## src/rtl/btn_debounce2.sv

```systemverilog
// btn_debounce2: two-channel push-button conditioner.
// Each raw, asynchronous button level is synchronised to clk and debounced. The result is a
// clean level plus registered single-cycle rise/fall pulses. The two channels are fully
// independent and share no state.
//
// Parameters:
//   DEBOUNCE_CYCLES  consecutive stable synchronised samples needed to accept a new level (>= 2)
//   CNT_W            debounce counter width, 2**CNT_W >= DEBOUNCE_CYCLES
//   SYNC_STAGES      flops per synchroniser chain (>= 2)
// Ports:
//   clk            system clock, rising edge
//   rst_n          asynchronous active-low reset
//   btn_a, btn_b   raw button levels
//   a, b           debounced levels
//   a_rise/a_fall  one-cycle pulses on a 0->1 / 1->0
//   b_rise/b_fall  one-cycle pulses on b 0->1 / 1->0
module btn_debounce2 #(
    parameter int unsigned DEBOUNCE_CYCLES = 1000000,
    parameter int unsigned CNT_W           = 20,
    parameter int unsigned SYNC_STAGES     = 2
) (
    input  logic clk,
    input  logic rst_n,
    input  logic btn_a,
    input  logic btn_b,
    output logic a,
    output logic b,
    output logic a_rise,
    output logic a_fall,
    output logic b_rise,
    output logic b_fall
);

    localparam logic [CNT_W-1:0] CNT_LAST = CNT_W'(DEBOUNCE_CYCLES - 1);

    typedef enum logic [1:0] {
        StLow,
        StToHigh,
        StHigh,
        StToLow
    } state_e;

    logic [1:0] w_raw;
    logic [1:0] w_lvl;
    logic [1:0] w_rise;
    logic [1:0] w_fall;

    assign w_raw = {btn_b, btn_a};

    for (genvar gi = 0; gi < 2; gi++) begin : g_ch
        logic [SYNC_STAGES-1:0] r_sync;
        state_e                 r_state;
        logic [CNT_W-1:0]       r_cnt;
        logic                   r_lvl;
        logic                   r_rise;
        logic                   r_fall;
        logic                   w_s;

        // Last synchroniser stage is the only sample the FSM ever looks at.
        assign w_s = r_sync[SYNC_STAGES-1];

        always_ff @(posedge clk or negedge rst_n) begin
            if (!rst_n) begin
                r_sync  <= '0;
                r_state <= StLow;
                r_cnt   <= '0;
                r_lvl   <= 1'b0;
                r_rise  <= 1'b0;
                r_fall  <= 1'b0;
            end else begin
                r_sync <= {r_sync[SYNC_STAGES-2:0], w_raw[gi]};
                r_rise <= 1'b0;
                r_fall <= 1'b0;
                case (r_state)
                    StLow: begin
                        if (w_s) begin
                            r_state <= StToHigh;
                            r_cnt   <= CNT_W'(1);
                        end else begin
                            r_cnt <= '0;
                        end
                    end
                    StToHigh: begin
                        if (!w_s) begin
                            // Bounce or glitch: drop all progress.
                            r_state <= StLow;
                            r_cnt   <= '0;
                        end else if (r_cnt == CNT_LAST) begin
                            r_state <= StHigh;
                            r_cnt   <= '0;
                            r_lvl   <= 1'b1;
                            r_rise  <= 1'b1;
                        end else begin
                            r_cnt <= r_cnt + CNT_W'(1);
                        end
                    end
                    StHigh: begin
                        if (!w_s) begin
                            r_state <= StToLow;
                            r_cnt   <= CNT_W'(1);
                        end else begin
                            r_cnt <= '0;
                        end
                    end
                    StToLow: begin
                        if (w_s) begin
                            r_state <= StHigh;
                            r_cnt   <= '0;
                        end else if (r_cnt == CNT_LAST) begin
                            r_state <= StLow;
                            r_cnt   <= '0;
                            r_lvl   <= 1'b0;
                            r_fall  <= 1'b1;
                        end else begin
                            r_cnt <= r_cnt + CNT_W'(1);
                        end
                    end
                    default: begin
                        r_state <= StLow;
                        r_cnt   <= '0;
                    end
                endcase
            end
        end

        assign w_lvl[gi]  = r_lvl;
        assign w_rise[gi] = r_rise;
        assign w_fall[gi] = r_fall;
    end

    assign a      = w_lvl[0];
    assign b      = w_lvl[1];
    assign a_rise = w_rise[0];
    assign a_fall = w_fall[0];
    assign b_rise = w_rise[1];
    assign b_fall = w_fall[1];

endmodule

```

## config.mk

```make
export PLATFORM = asap7
export DESIGN_NAME = btn_debounce2
export DESIGN_NICKNAME = d
export VERILOG_FILES = /design/src/rtl/btn_debounce2.sv
export SDC_FILE = /design/constraint.sdc
export NUM_CORES = 1
export LEC_CHECK = 0
export BUFFER_PORTS_ARGS = -buffer_cell BUFx2_ASAP7_75t_R
export CORE_MARGIN = 3
export CORE_UTILIZATION = 55
export CORNER = WC
export DETAILED_ROUTE_END_ITERATION = 12
export MAX_ROUTING_LAYER = M5
export PLACE_DENSITY = 0.71
export SLEW_MARGIN = 10
export SYNTH_ARGS = -nofsm -noshare
export SYNTH_HDL_FRONTEND = slang
export SYNTH_SLANG_ARGS = --single-unit
```

## constraint.sdc

```tcl
# times in ps, capacitances in fF
create_clock -name clk -period 640 [get_ports clk]
set_input_delay 64 -clock clk [delete_from_list [all_inputs] [get_ports clk]]
set_output_delay 64 -clock clk [all_outputs]
set_load 2 [all_outputs]
```

==> results of run 1 <==
## critical path: stages, from the launching register on
cell and delay (ps):
DFFASRHQNx1 134, OR3x1 68, OR5x1 97, OR5x1 117, XOR2x2 67, AND2x2 28
## cell usage after synthesis
cell type    count  area (um^2)
BUFx6f           3       0.4374
OR5x1            3       0.3499
BUFx3            1      0.08748
NOR2x1           4       0.3499
BUFx2            3       0.2187
NAND3x1          1       0.1604
INVx1           21       0.9185
DFFASRHQNx1     54        20.47
AND3x2           1       0.1021
OR4x1            8       0.8165
NAND2x1         25        2.187
AND3x1          32        2.799
AND5x1           2       0.2333
OA211x2          3       0.3499
NOR3x1           2       0.3208
OA21x2           5       0.5103
AOI21x1          1       0.1166
OR2x2           12        1.050
AND2x2           8       0.6998
XNOR2x2          3       0.4811
AND4x1           5       0.5103
OR3x1           18        1.575
OAI21x1         10        1.166
TIEHIx1          1      0.04374
XOR2x2           6       0.9623
AO21x1           3       0.2624
## cells by family (layout without fill, tap and decap cells)
group | count (synthesis) | count (layout) | share of synthesized area
compound gates | 22 | 22 | 0.06471
xor+xnor | 9 | 9 | 0.03882
buf+inv | 28 | 43 | 0.04471
flops | 54 | 54 | 0.5506
other cells | 1 | 54 | 0.001176
simple gates | 121 | 121 | 0.3000
## stage by stage
stage                     instances  instance area (um^2)
after floorplan                 288                 39.50
after global placement          350                 41.25
after detailed placement        350                 41.25
after CTS                       361                 42.05
after global routing            361                 42.05
final                           361                 42.05
## final cells by class
type                            instances  area [um^2]  share of cell area
Sequential cell                        54        20.47              0.4868
Multi-Input combinational cell        152        15.00              0.3568
Clock buffer                            7       0.5103             0.01214
Inverter                               21       0.9185             0.02184
Tap cell                               58        1.691             0.04022
Tie cell                               54        2.362             0.05617
Timing Repair Buffer                   15        1.094             0.02601
## power groups by stage
| stage | clock network [W] | logic, W | registers (W) |
|---|---|---|---|
| final | 0.0000303 | 0.00000700 | 0.0000467 |
| after global routing | 0.0000335 | 0.00000757 | 0.0000468 |
| after CTS | 0.0000311 | 0.00000698 | 0.0000467 |
| after detailed placement | 0 | 0.00000662 | 0.0000482 |
| after global placement | 0 | 0.00000663 | 0.0000482 |
| after floorplan | 0 | 0.00000471 | 0.0000481 |
## cell usage in the layout, fill, tap and decap left out, types with 2 or more instances in the layout
| cell | n |
|---|---|
| BUFx2 | 22 |
| AND4x1 | 5 |
| XOR2x2 | 6 |
| OA21x2 | 5 |
| NAND2x1 | 25 |
| DFFASRHQNx1 | 54 |
| AND2x2 | 8 |
| INVx1 | 21 |
| AND5x1 | 2 |
| NOR2x1 | 4 |
| AO21x1 | 3 |
| OAI21x1 | 10 |
| OR4x1 | 8 |
| OR5x1 | 3 |
| OR2x2 | 12 |
| XNOR2x2 | 3 |
| TIEHIx1 | 54 |
| AND3x1 | 32 |
| OA211x2 | 3 |
| NOR3x1 | 2 |
| OR3x1 | 18 |
## routing by layer
metal / vias up / wire [um] / track usage
M1: 876 / - / -
M2: 1274 / 230 / 0.07893
M3: 97 / 264 / 0.06759
M4: 11 / 37 / 0.01072
M5: 0 / 14 / 0.01070
M6: 0 / 0 / -
M7: - / 0 / -
## sequential cells by signal, indices dropped and copies added, names as in the netlist
register      count
a                 1
a_fall            1
a_rise            1
b                 1
b_fall            1
b_rise            1
g_ch.r_cnt       40
g_ch.r_state      4
g_ch.r_sync       4
## final timing paths
path / slack (ps) / cells after the start / end
min in group clk: 20 / 3 / g_ch[0].r_sync[0]$_DFF_PN0_
worst max register to register: 102 / 5 / g_ch[1].r_cnt[16]$_DFF_PN0_
worst min register to register: 69 / 1 / g_ch[1].r_sync[1]$_DFF_PN0_
worst min-delay path: 11 / 1 / g_ch[0].r_cnt[2]$_DFF_PN0_
worst max-delay path: 102 / 5 / g_ch[1].r_cnt[16]$_DFF_PN0_
max in group asynchronous: 456 / 2 / g_ch[1].r_cnt[6]$_DFF_PN0_
==> run_results.csv, run 1 <==
group,metric,value,unit
layout,finalCoreUtilization,0.6586,
layout,drive_above_1_share,0.1980,
clocking,clockRootBuffer,"BUFx2",
die,die_area,202.2,um^2
die,core_area,63.85,um^2
synth,yosys_warnings,1,
worst_setup_path,worstPathRequired,699,ps
clocking,ctsHtreeMaxLevel,2,
global_routing,grt_pass1_vias,2103,
sta,finClkSkew,9.115,ps
worst_setup_path,critPathMaxFanout,8,
clocking,cts_resized,0,
synth,synth.distinct_cells,26,
worst_setup_path,timing.rr.start,"g_ch[1].r_cnt[4]$_DFF_PN0_",
die,dieWidth,14.22,um
sta,final.period_utilization,0.8406,
route,wl_per_cell,1.512,um
worst_setup_path,critical_path_class,"register to register",
worst_setup_path,worst_setup_path_end_kind,"register",
pwr,seqPwrFrac,0.556,
global_routing,grt_usage,0.04500,
place,gp_congestion,0.5916,
synth,synth_cells,235,
pwr,netSwitchingFraction,0.3268,
route,drt-pass1-iter-count,4,
synth,synth_seq_cells,54,
clocking,postCtsSetupBuffers,0,
clocking,hold_buffers,4,
sta,worst_slew_pin_slew,223.5,ps
worst_setup_path,cp-startpoint,"g_ch[1].r_cnt[4]$_DFF_PN0_",
sta,drv_slew,0,
layout,n_fill_cell,353,
die,die_y,14.22,um
hold_path,hold_class,"input port to async pin",
pwr,p_switching,0.00002745,W
global_routing,grt.overflow.total,0,
sta,setup_slack,102.0,ps
pwr,total_power,0.00008398,W
pwr,pwr-share-comb,0.083,
sta,max-slew-margin-rel,0.3016,
sta,timing.hold.ws,11.26,ps
synth,synth.cell_area,37.18,um^2
pwr,p_per_area,1997,mW/mm^2
pwr,clockPowerShare,0.361,
route,viasPerCell,6.255,
clocking,cts.sinks,54,
sta,setup_viol,0,
place,numPortBuffers,9,
clocking,cts_buffers,5,
clocking,path_clk_slew,65,ps
pwr,internal-power,0.00005615,W
sta,rsz0062_at_grt,"false",
pwr,irDropWorstVdd,0.0006862,V
layout,area_growth,13.10,%
synth,yosysSeqAreaShare,0.5506,
die,rows,29,
clocking,cts.path.max_buffers,2,
synth,avgSynthCellArea,0.1582,um^2
run,maxCapViolations,0,
global_routing,grt_max_degree,36,
global_routing,grt_pass1_wl,930,um
place,post-place-ws,110.6,ps
run_status,status,"completed",
sta,fmax,1.859,GHz
sta,final.setup.tns,0,ps
worst_setup_path,cp_data_arrival_time,597,ps
clocking,cts_tree,"built",
die,num_io_pins,10,
route,dr.first_iter.drc_count,36,
route,drc,0,
route,drtAntennaViolNets,0,
place,hpwl,394.9,um
route,wl,546,um
sta,hold_viol,0,
route,via_count,2258,
worst_setup_path,start_kind,"register",
pwr,power.leakage,380.8,nW
layout,fin_nets,307,
clocking,clk_latency,86,ps
sta,period_needed,538.0,ps
die,start_util,0.5823,
layout,antennaDiodeCount,0,
Power figures use the tool's default switching activity.
==> run 2: changes to the inputs <==
Settings changed: PLACE_DENSITY 0.71 to 0.74.
Clock period 640 ps to 431 ps, I/O delays scaled along.
==> run 2 against run 1 <==
Compared with the run above: the run now ends with negative setup slack unresolved; sequential share of layout area is 5.6 points lower; sequential power up 47%; clock skew is 2.3 ps higher; total power up 66%; worst hold slack better by 4.4 ps; largest cell class unchanged.
==> run_results.csv, run 2 (synthesis gave the netlist of run 1 again) <==
group,metric,value,unit
clocking,cts_buffers,5,
sta,period_needed,469.7,ps
clocking,ctsHtreeMaxLevel,2,
sta,worst_slew_pin_slew,132.7,ps
sta,final.period_utilization,1.090,
place,placed_area,44.64,um^2
place,numPortBuffers,9,
layout,fin_nets,374,
route,dr.first_iter.drc_count,41,
worst_setup_path,worstPathRequired,493,ps
layout,n_fill_cell,346,
layout,multi_input_area,15.15,um^2
die,die_area,202.2,um^2
layout,layout.cells.non_filler,429,
clocking,cts.path.max_buffers,2,
worst_setup_path,max_stage_delay,109,ps
clocking,path_clk_slew,79,ps
clocking,cts.sinks,54,
global_routing,grt_usage,0.05346,
die,rows,29,
run_status,violations,"negative setup slack",
worst_setup_path,worst_setup_path_end_kind,"register",
sta,setup_slack,-38.73,ps
sta,setup_viol,15,
clocking,cts_tree,"built",
worst_setup_path,crit_buf_inv,1,
route,viasPerCell,6.030,
place,dp.cells,394,
worst_setup_path,critical_path_class,"register to register",
clocking,clockRootBuffer,"BUFx2",
global_routing,grt_pass1_vias,2443,
hold_path,hold_class,"input port to register",
place,gp_congestion,0.5764,
layout,area_growth,27.88,%
run,maxCapViolations,0,
sta,max-slew-margin-rel,0.5852,
route,drc,0,
sta,hold_viol,0,
sta,final.setup.tns,-212.2,ps
route,via_count,2587,
die,dieWidth,14.22,um
layout,design_area,47.55,um^2
worst_setup_path,crit_top_cell,"OR5x1",
route,drtAntennaViolNets,0,
clocking,clk_latency,89,ps
worst_setup_path,cp_data_arrival_time,531,ps
place,post-place-ws,-41.09,ps
die,num_io_pins,10,
layout,final_common_cell,"BUFx2",
sta,drv_slew,0,
sta,rsz0062_at_grt,"true",
global_routing,grt_pass1_wl,1112,um
worst_setup_path,critPathTopFamily,"simple AND/OR/NAND/NOR gates",
pwr,p_per_area,2939,mW/mm^2
worst_setup_path,slowest_stage,"DFFASRHQNx1",
die,core_area,63.85,um^2
layout,largest_reg_flops,40,
route,drt-pass1-iter-count,2,
worst_setup_path,critPathMaxFanout,5,
worst_setup_path,cp_cell_sequence,"OR4x1 -> OR5x1 -> OR5x1 -> BUFx3 -> OAI21x1 -> AND3x2",
layout,top_register,"g_ch.r_cnt",
pwr,power.leakage,499.2,nW
sta,finClkSkew,11.45,ps
layout,final-seq-area,20.47,um^2
layout,reg_top3,"g_ch.r_cnt: 40 flops, g_ch.r_state: 4 flops, g_ch.r_sync: 4 flops",
layout,drive_above_1_share,0.3531,
global_routing,grt_max_degree,35,
die,die_y,14.22,um
global_routing,grt.overflow.total,0,
layout,final_cell_mix,"78 x BUFx2, 54 x DFFASRHQNx1, 54 x TIEHIx1, 31 x AND3x1, 25 x NAND2x1",
run_status,status,"complete, but fails checks",
route,wl,664,um
place,hpwl,484.9,um
layout,antennaDiodeCount,0,
pwr,irDropWorstVdd,0.001363,V
sta,fmax,2.129,GHz
die,start_util,0.5823,
route,wl_per_cell,1.548,um
worst_setup_path,start_kind,"register",
## run 2: what timing repair did
action | in CTS | in global routing
endpoints found under the setup margin | 18 | 25
setup buffers | 5 | 13
resized for setup | 4 | 2
pin swaps | 9 | 11
endpoints found under the hold margin | 22 | 0
hold buffers | 9 | 0
## run 2: metrics by stage
step / hold WS, ps / util / total power [W]
5_1_grt: 7.545 / 0.7447 / 0.0001455
3_3_place_gp: 50.05 / 0.6992 / 0.00008282
6_report: 15.68 / 0.7447 / 0.0001397
3_5_place_dp: 50.13 / 0.6992 / 0.00008297
2_1_floorplan: 14.85 / - / 0.00007851
4_1_cts: 12.57 / 0.7282 / 0.0001396
## run 2: final timing paths
check,startpoint,slack [ps],end,cells after the start
max reg2reg,g_ch[1].r_cnt[2]$_DFF_PN0_,-39,g_ch[1].r_cnt[19]$_DFF_PN0_,6
min in group asynchronous,rst_n,21,g_ch[0].r_state[0]$_DFFE_PN0P_,4
min,btn_b,16,g_ch[1].r_sync[0]$_DFF_PN0_,4
min reg2reg,g_ch[1].r_sync[0]$_DFF_PN0_,68,g_ch[1].r_sync[1]$_DFF_PN0_,1
max,g_ch[1].r_cnt[2]$_DFF_PN0_,-39,g_ch[1].r_cnt[19]$_DFF_PN0_,6
max in group asynchronous,rst_n,353,g_ch[1].r_cnt[9]$_DFF_PN0_,4
## run 2: final cells by class
type                       count  area share
sequential                    54      0.4305
tap                           58     0.03557
timing repair buffer          82      0.1303
multi-input combinational    152      0.3186
tie                           54     0.04968
inverter                      21     0.01932
clock inverter                 2    0.003987
clock buffer                   6     0.01196
## run 2: routing by layer
layer | track usage | up-vias | wire length, um
M1 | - | 1011 | -
M6 | - | 0 | 0
M2 | 0.08976 | 1457 | 258
M3 | 0.08791 | 109 | 347
M5 | 0.009082 | 0 | 14
M4 | 0.01072 | 10 | 44
M7 | - | - | 0
## run 2: power breakdown
group          leakage (nW)   total, W  switching [W]  internal, W
logic                   385  0.0000141     0.00000875   0.00000499
registers               102  0.0000687    0.000000845    0.0000677
clock network          12.1  0.0000569      0.0000373    0.0000196
## run 2: worst register-to-register path: stages, from the launching register on
cell and delay (ps):
DFFASRHQNx1 109, OR4x1 65, OR5x1 78, OR5x1 89, BUFx3 43, OAI21x1 17
AND3x2 42
==> run 3: changes to the inputs <==
Settings changed: ABC_AREA set to 1, PLACE_DENSITY 0.74 to 0.71.
Clock period 431 ps to 490 ps, I/O delays scaled along.
==> run 3 against run 2 <==
Compared with the run above: the flow now finishes without violations; via count is 13% higher; global-route usage shrank 0.23 points; area after synthesis up 31%; synthesized cell count up 51%; sequential share of layout area fell by 5.6 points; register-to-register slack improved by 81 ps; worst hold slack got worse by 5.7 ps; largest power group unchanged; sequential power increased by 7.3%; routed wire length grew 13%.
==> run_results.csv, run 3 <==
group,metric,value,unit
sta,max-slew-margin-rel,0.3321,
worst_setup_path,timing.rr.start,"g_ch[0].r_cnt[0]$_DFF_PN0_",
clocking,cts_buffers,5,
layout,n_fill_cell,450,
synth,synth.distinct_cells,26,
clocking,clockRootBuffer,"BUFx2",
clocking,cts.path.max_buffers,2,
layout,largest_reg_flops,40,
die,rows,33,
worst_setup_path,start_kind,"register",
global_routing,grt_usage,0.05120,
route,wl_per_cell,1.512,um
route,drtAntennaViolNets,0,
synth,yosys.cell_count.top_type,"NOR2x1",
synth,yosysSeqAreaShare,0.4216,
worst_setup_path,cp_cell_sequence,"NOR2x1 -> NAND2x2 -> NOR2x1 -> NAND2x1 -> NOR2x1 -> XOR2x2 -> NOR2x1",
synth,synth_seq_cells,54,
pwr,power.leakage,499.3,nW
layout,area_growth,12.64,%
worst_setup_path,worst_setup_path_end_kind,"register",
layout,final_common_cell,"NOR2x1",
global_routing,grt_pass1_vias,2862,
layout,antennaDiodeCount,0,
route,viasPerCell,5.876,
die,die_y,15.40,um
clocking,cts.sinks,54,
layout,final-seq-area,20.47,um^2
worst_setup_path,r2r_end,"g_ch[0].r_cnt[16]$_DFF_PN0_",
route,drc,0,
route,wl,753,um
synth,synthArstFlopShare,1.000,
worst_setup_path,cp_data_arrival_time,507,ps
synth,synth_top_cell_by_area,"DFFASRHQNx1",
sta,period_needed,448.1,ps
global_routing,grt_max_degree,32,
worst_setup_path,slowest_stage,"DFFASRHQNx1",
sta,rsz0062_at_grt,"false",
route,via_count,2926,
hold_path,hold_class,"input port to async pin",
worst_setup_path,rr_worst_depth,7,
sta,hold_viol,0,
sta,setup_viol,0,
synth,yosys_warnings,1,
global_routing,grt.overflow.total,0,
run_status,status,"completed",
sta,timing.hold.ws,10.00,ps
sta,finClkSkew,10.76,ps
pwr,p_per_area,3077,mW/mm^2
die,die_area,237.0,um^2
clocking,clk_latency,87,ps
place,numPortBuffers,9,
die,core_area,83.24,um^2
global_routing,grt_pass1_wl,1298,um
synth,synth_ff_type,"DFFASRHQNx1",
die,dieWidth,15.40,um
worst_setup_path,critical_path_class,"register to register",
sta,final.setup.tns,0,ps
pwr,irDropWorstVdd,0.001276,V
clocking,path_clk_slew,75,ps
sta,worst_slew_pin_slew,213.7,ps
sta,fmax,2.232,GHz
clocking,postCtsSetupBuffers,0,
clocking,ctsHtreeMaxLevel,2,
route,drt-pass1-iter-count,3,
layout,drive_above_1_share,0.1782,
synth,synth_common_cells,"60 x NOR2x1, 54 x DFFASRHQNx1, 54 x NAND2x1",
layout,reg_top3,"g_ch.r_cnt: 40 flops, g_ch.r_state: 4 flops, g_ch.r_sync: 4 flops",
synth,avgSynthCellArea,0.1368,um^2
die,num_io_pins,10,
die,start_util,0.5833,
worst_setup_path,critPathMaxFanout,6,
route,dr.first_iter.drc_count,39,
layout,final_cell_mix,"60 x NOR2x1, 54 x NAND2x1, 54 x DFFASRHQNx1, 54 x TIEHIx1, 52 x INVx1",
layout,top_register,"g_ch.r_cnt",
worst_setup_path,worstPathRequired,549,ps
worst_setup_path,crit_top_cell,"NOR2x1",
sta,drv_slew,0,
run,maxCapViolations,0,
worst_setup_path,max_stage_delay,122,ps
synth,yosysTopAreaCellShare,0.4216,
clocking,cts_tree,"built",
synth,synth_cells,355,
layout,fin_nets,435,
place,gp_congestion,0.6005,
clocking,cts_resized,0,
worst_setup_path,regToRegSetupSlack,42,ps
pwr,total_power,0.0001683,W
synth,synth_area_leaders,"DFFASRHQNx1 42%, NOR2x1 11%, NAND2x1 9.7%",
synth,synth.cell_area,48.55,um^2
place,hpwl,604.4,um
sta,final.period_utilization,0.9145,
layout,multi_input_area,25.09,um^2
-- run 3: cell types whose count changed after synthesis, sizes merged, moves of 12 or more --
cell,before,now
OR3,18,5
NAND2,25,56
INV,21,56
AOI21,1,13
NOR2,4,66
-- run 3: worst max path at each step --
| stage | start | endpoint | cells past startpoint |
|---|---|---|---|
| CTS | g_ch[0].r_cnt[0]$_DFF_PN0_ | g_ch[0].r_cnt[8]$_DFF_PN0_ | 6 |
| finish | g_ch[0].r_cnt[0]$_DFF_PN0_ | g_ch[0].r_cnt[16]$_DFF_PN0_ | 7 |
| global route | g_ch[1].r_cnt[7]$_DFF_PN0_ | g_ch[1].r_cnt[9]$_DFF_PN0_ | 8 |
| detailed placement | g_ch[0].r_cnt[0]$_DFF_PN0_ | g_ch[0].r_cnt[1]$_DFF_PN0_ | 6 |
| floorplan | g_ch[1].r_cnt[7]$_DFF_PN0_ | g_ch[1].r_cnt[7]$_DFF_PN0_ | 8 |
| global placement | g_ch[0].r_cnt[0]$_DFF_PN0_ | g_ch[0].r_cnt[4]$_DFF_PN0_ | 6 |
-- run 3: report_power, final --
group | internal (W) | switching [W] | total (W)
combinational | 0.0000149 | 0.0000297 | 0.0000450
sequential | 0.0000673 | 0.00000639 | 0.0000737
clock | 0.0000178 | 0.0000317 | 0.0000495
total | 0.0000999 | 0.0000679 | 0.000168
-- run 3: routing by layer --
layer  GRT usage  vias up  wire [um]
M7             -        -          0
M6             -        0          0
M5      0.007056        0         10
M4       0.01002        9         45
M3       0.09046       91        413
M2       0.08031     1630        284
M1             -     1196          -
-- run 3: area by class of cell --
class / instances / share of cell area
sequential: 54 / 0.3743
tap: 66 / 0.03519
timing repair buffer: 21 / 0.02906
inverter: 56 / 0.04585
multi-input combinational: 239 / 0.4588
clock buffer: 7 / 0.01173
tie: 54 / 0.04319
clock inverter: 1 / 0.001866
-- run 3: logic make-up (layout without fill, tap and decap cells) --
logic type / Yosys count / after routing / synth area share
AO/OA/AOI/OAI: 34 / 34 / 0.07598
XOR/XNOR: 7 / 7 / 0.02312
buffers and inverters: 61 / 85 / 0.06066
flip-flops: 54 / 54 / 0.4216
other: 1 / 54 / 0.0009009
AND/OR/NAND/NOR: 198 / 198 / 0.4177
-- run 3: worst max-delay path, delay by kind of cell, from the launching register on --
| kind | cells | cell delay (ps) |
|---|---|---|
| XOR/XNOR | 1 | 51 |
| flip-flops | 1 | 122 |
| AND/OR/NAND/NOR | 6 | 246 |
-- run 3: what timing repair did --
item / in CTS / in global routing
endpoints found under the setup margin: 0 / 0
endpoints found under the hold margin: 32 / 0
hold buffers: 7 / 0
-- run 3: through the flow --
| stage | setup slack (ps) | instance area, um^2 | utilization | instances |
|---|---|---|---|---|
| floorplan | 69.09 | 50.87 | - | 408 |
| global placement | 55.54 | 53.44 | 0.6420 | 483 |
| detailed placement | 52.10 | 53.44 | 0.6420 | 483 |
| CTS | 42.30 | 54.69 | 0.6570 | 498 |
| global route | 19.78 | 54.69 | 0.6570 | 498 |
| finish | 41.87 | 54.69 | 0.6570 | 498 |
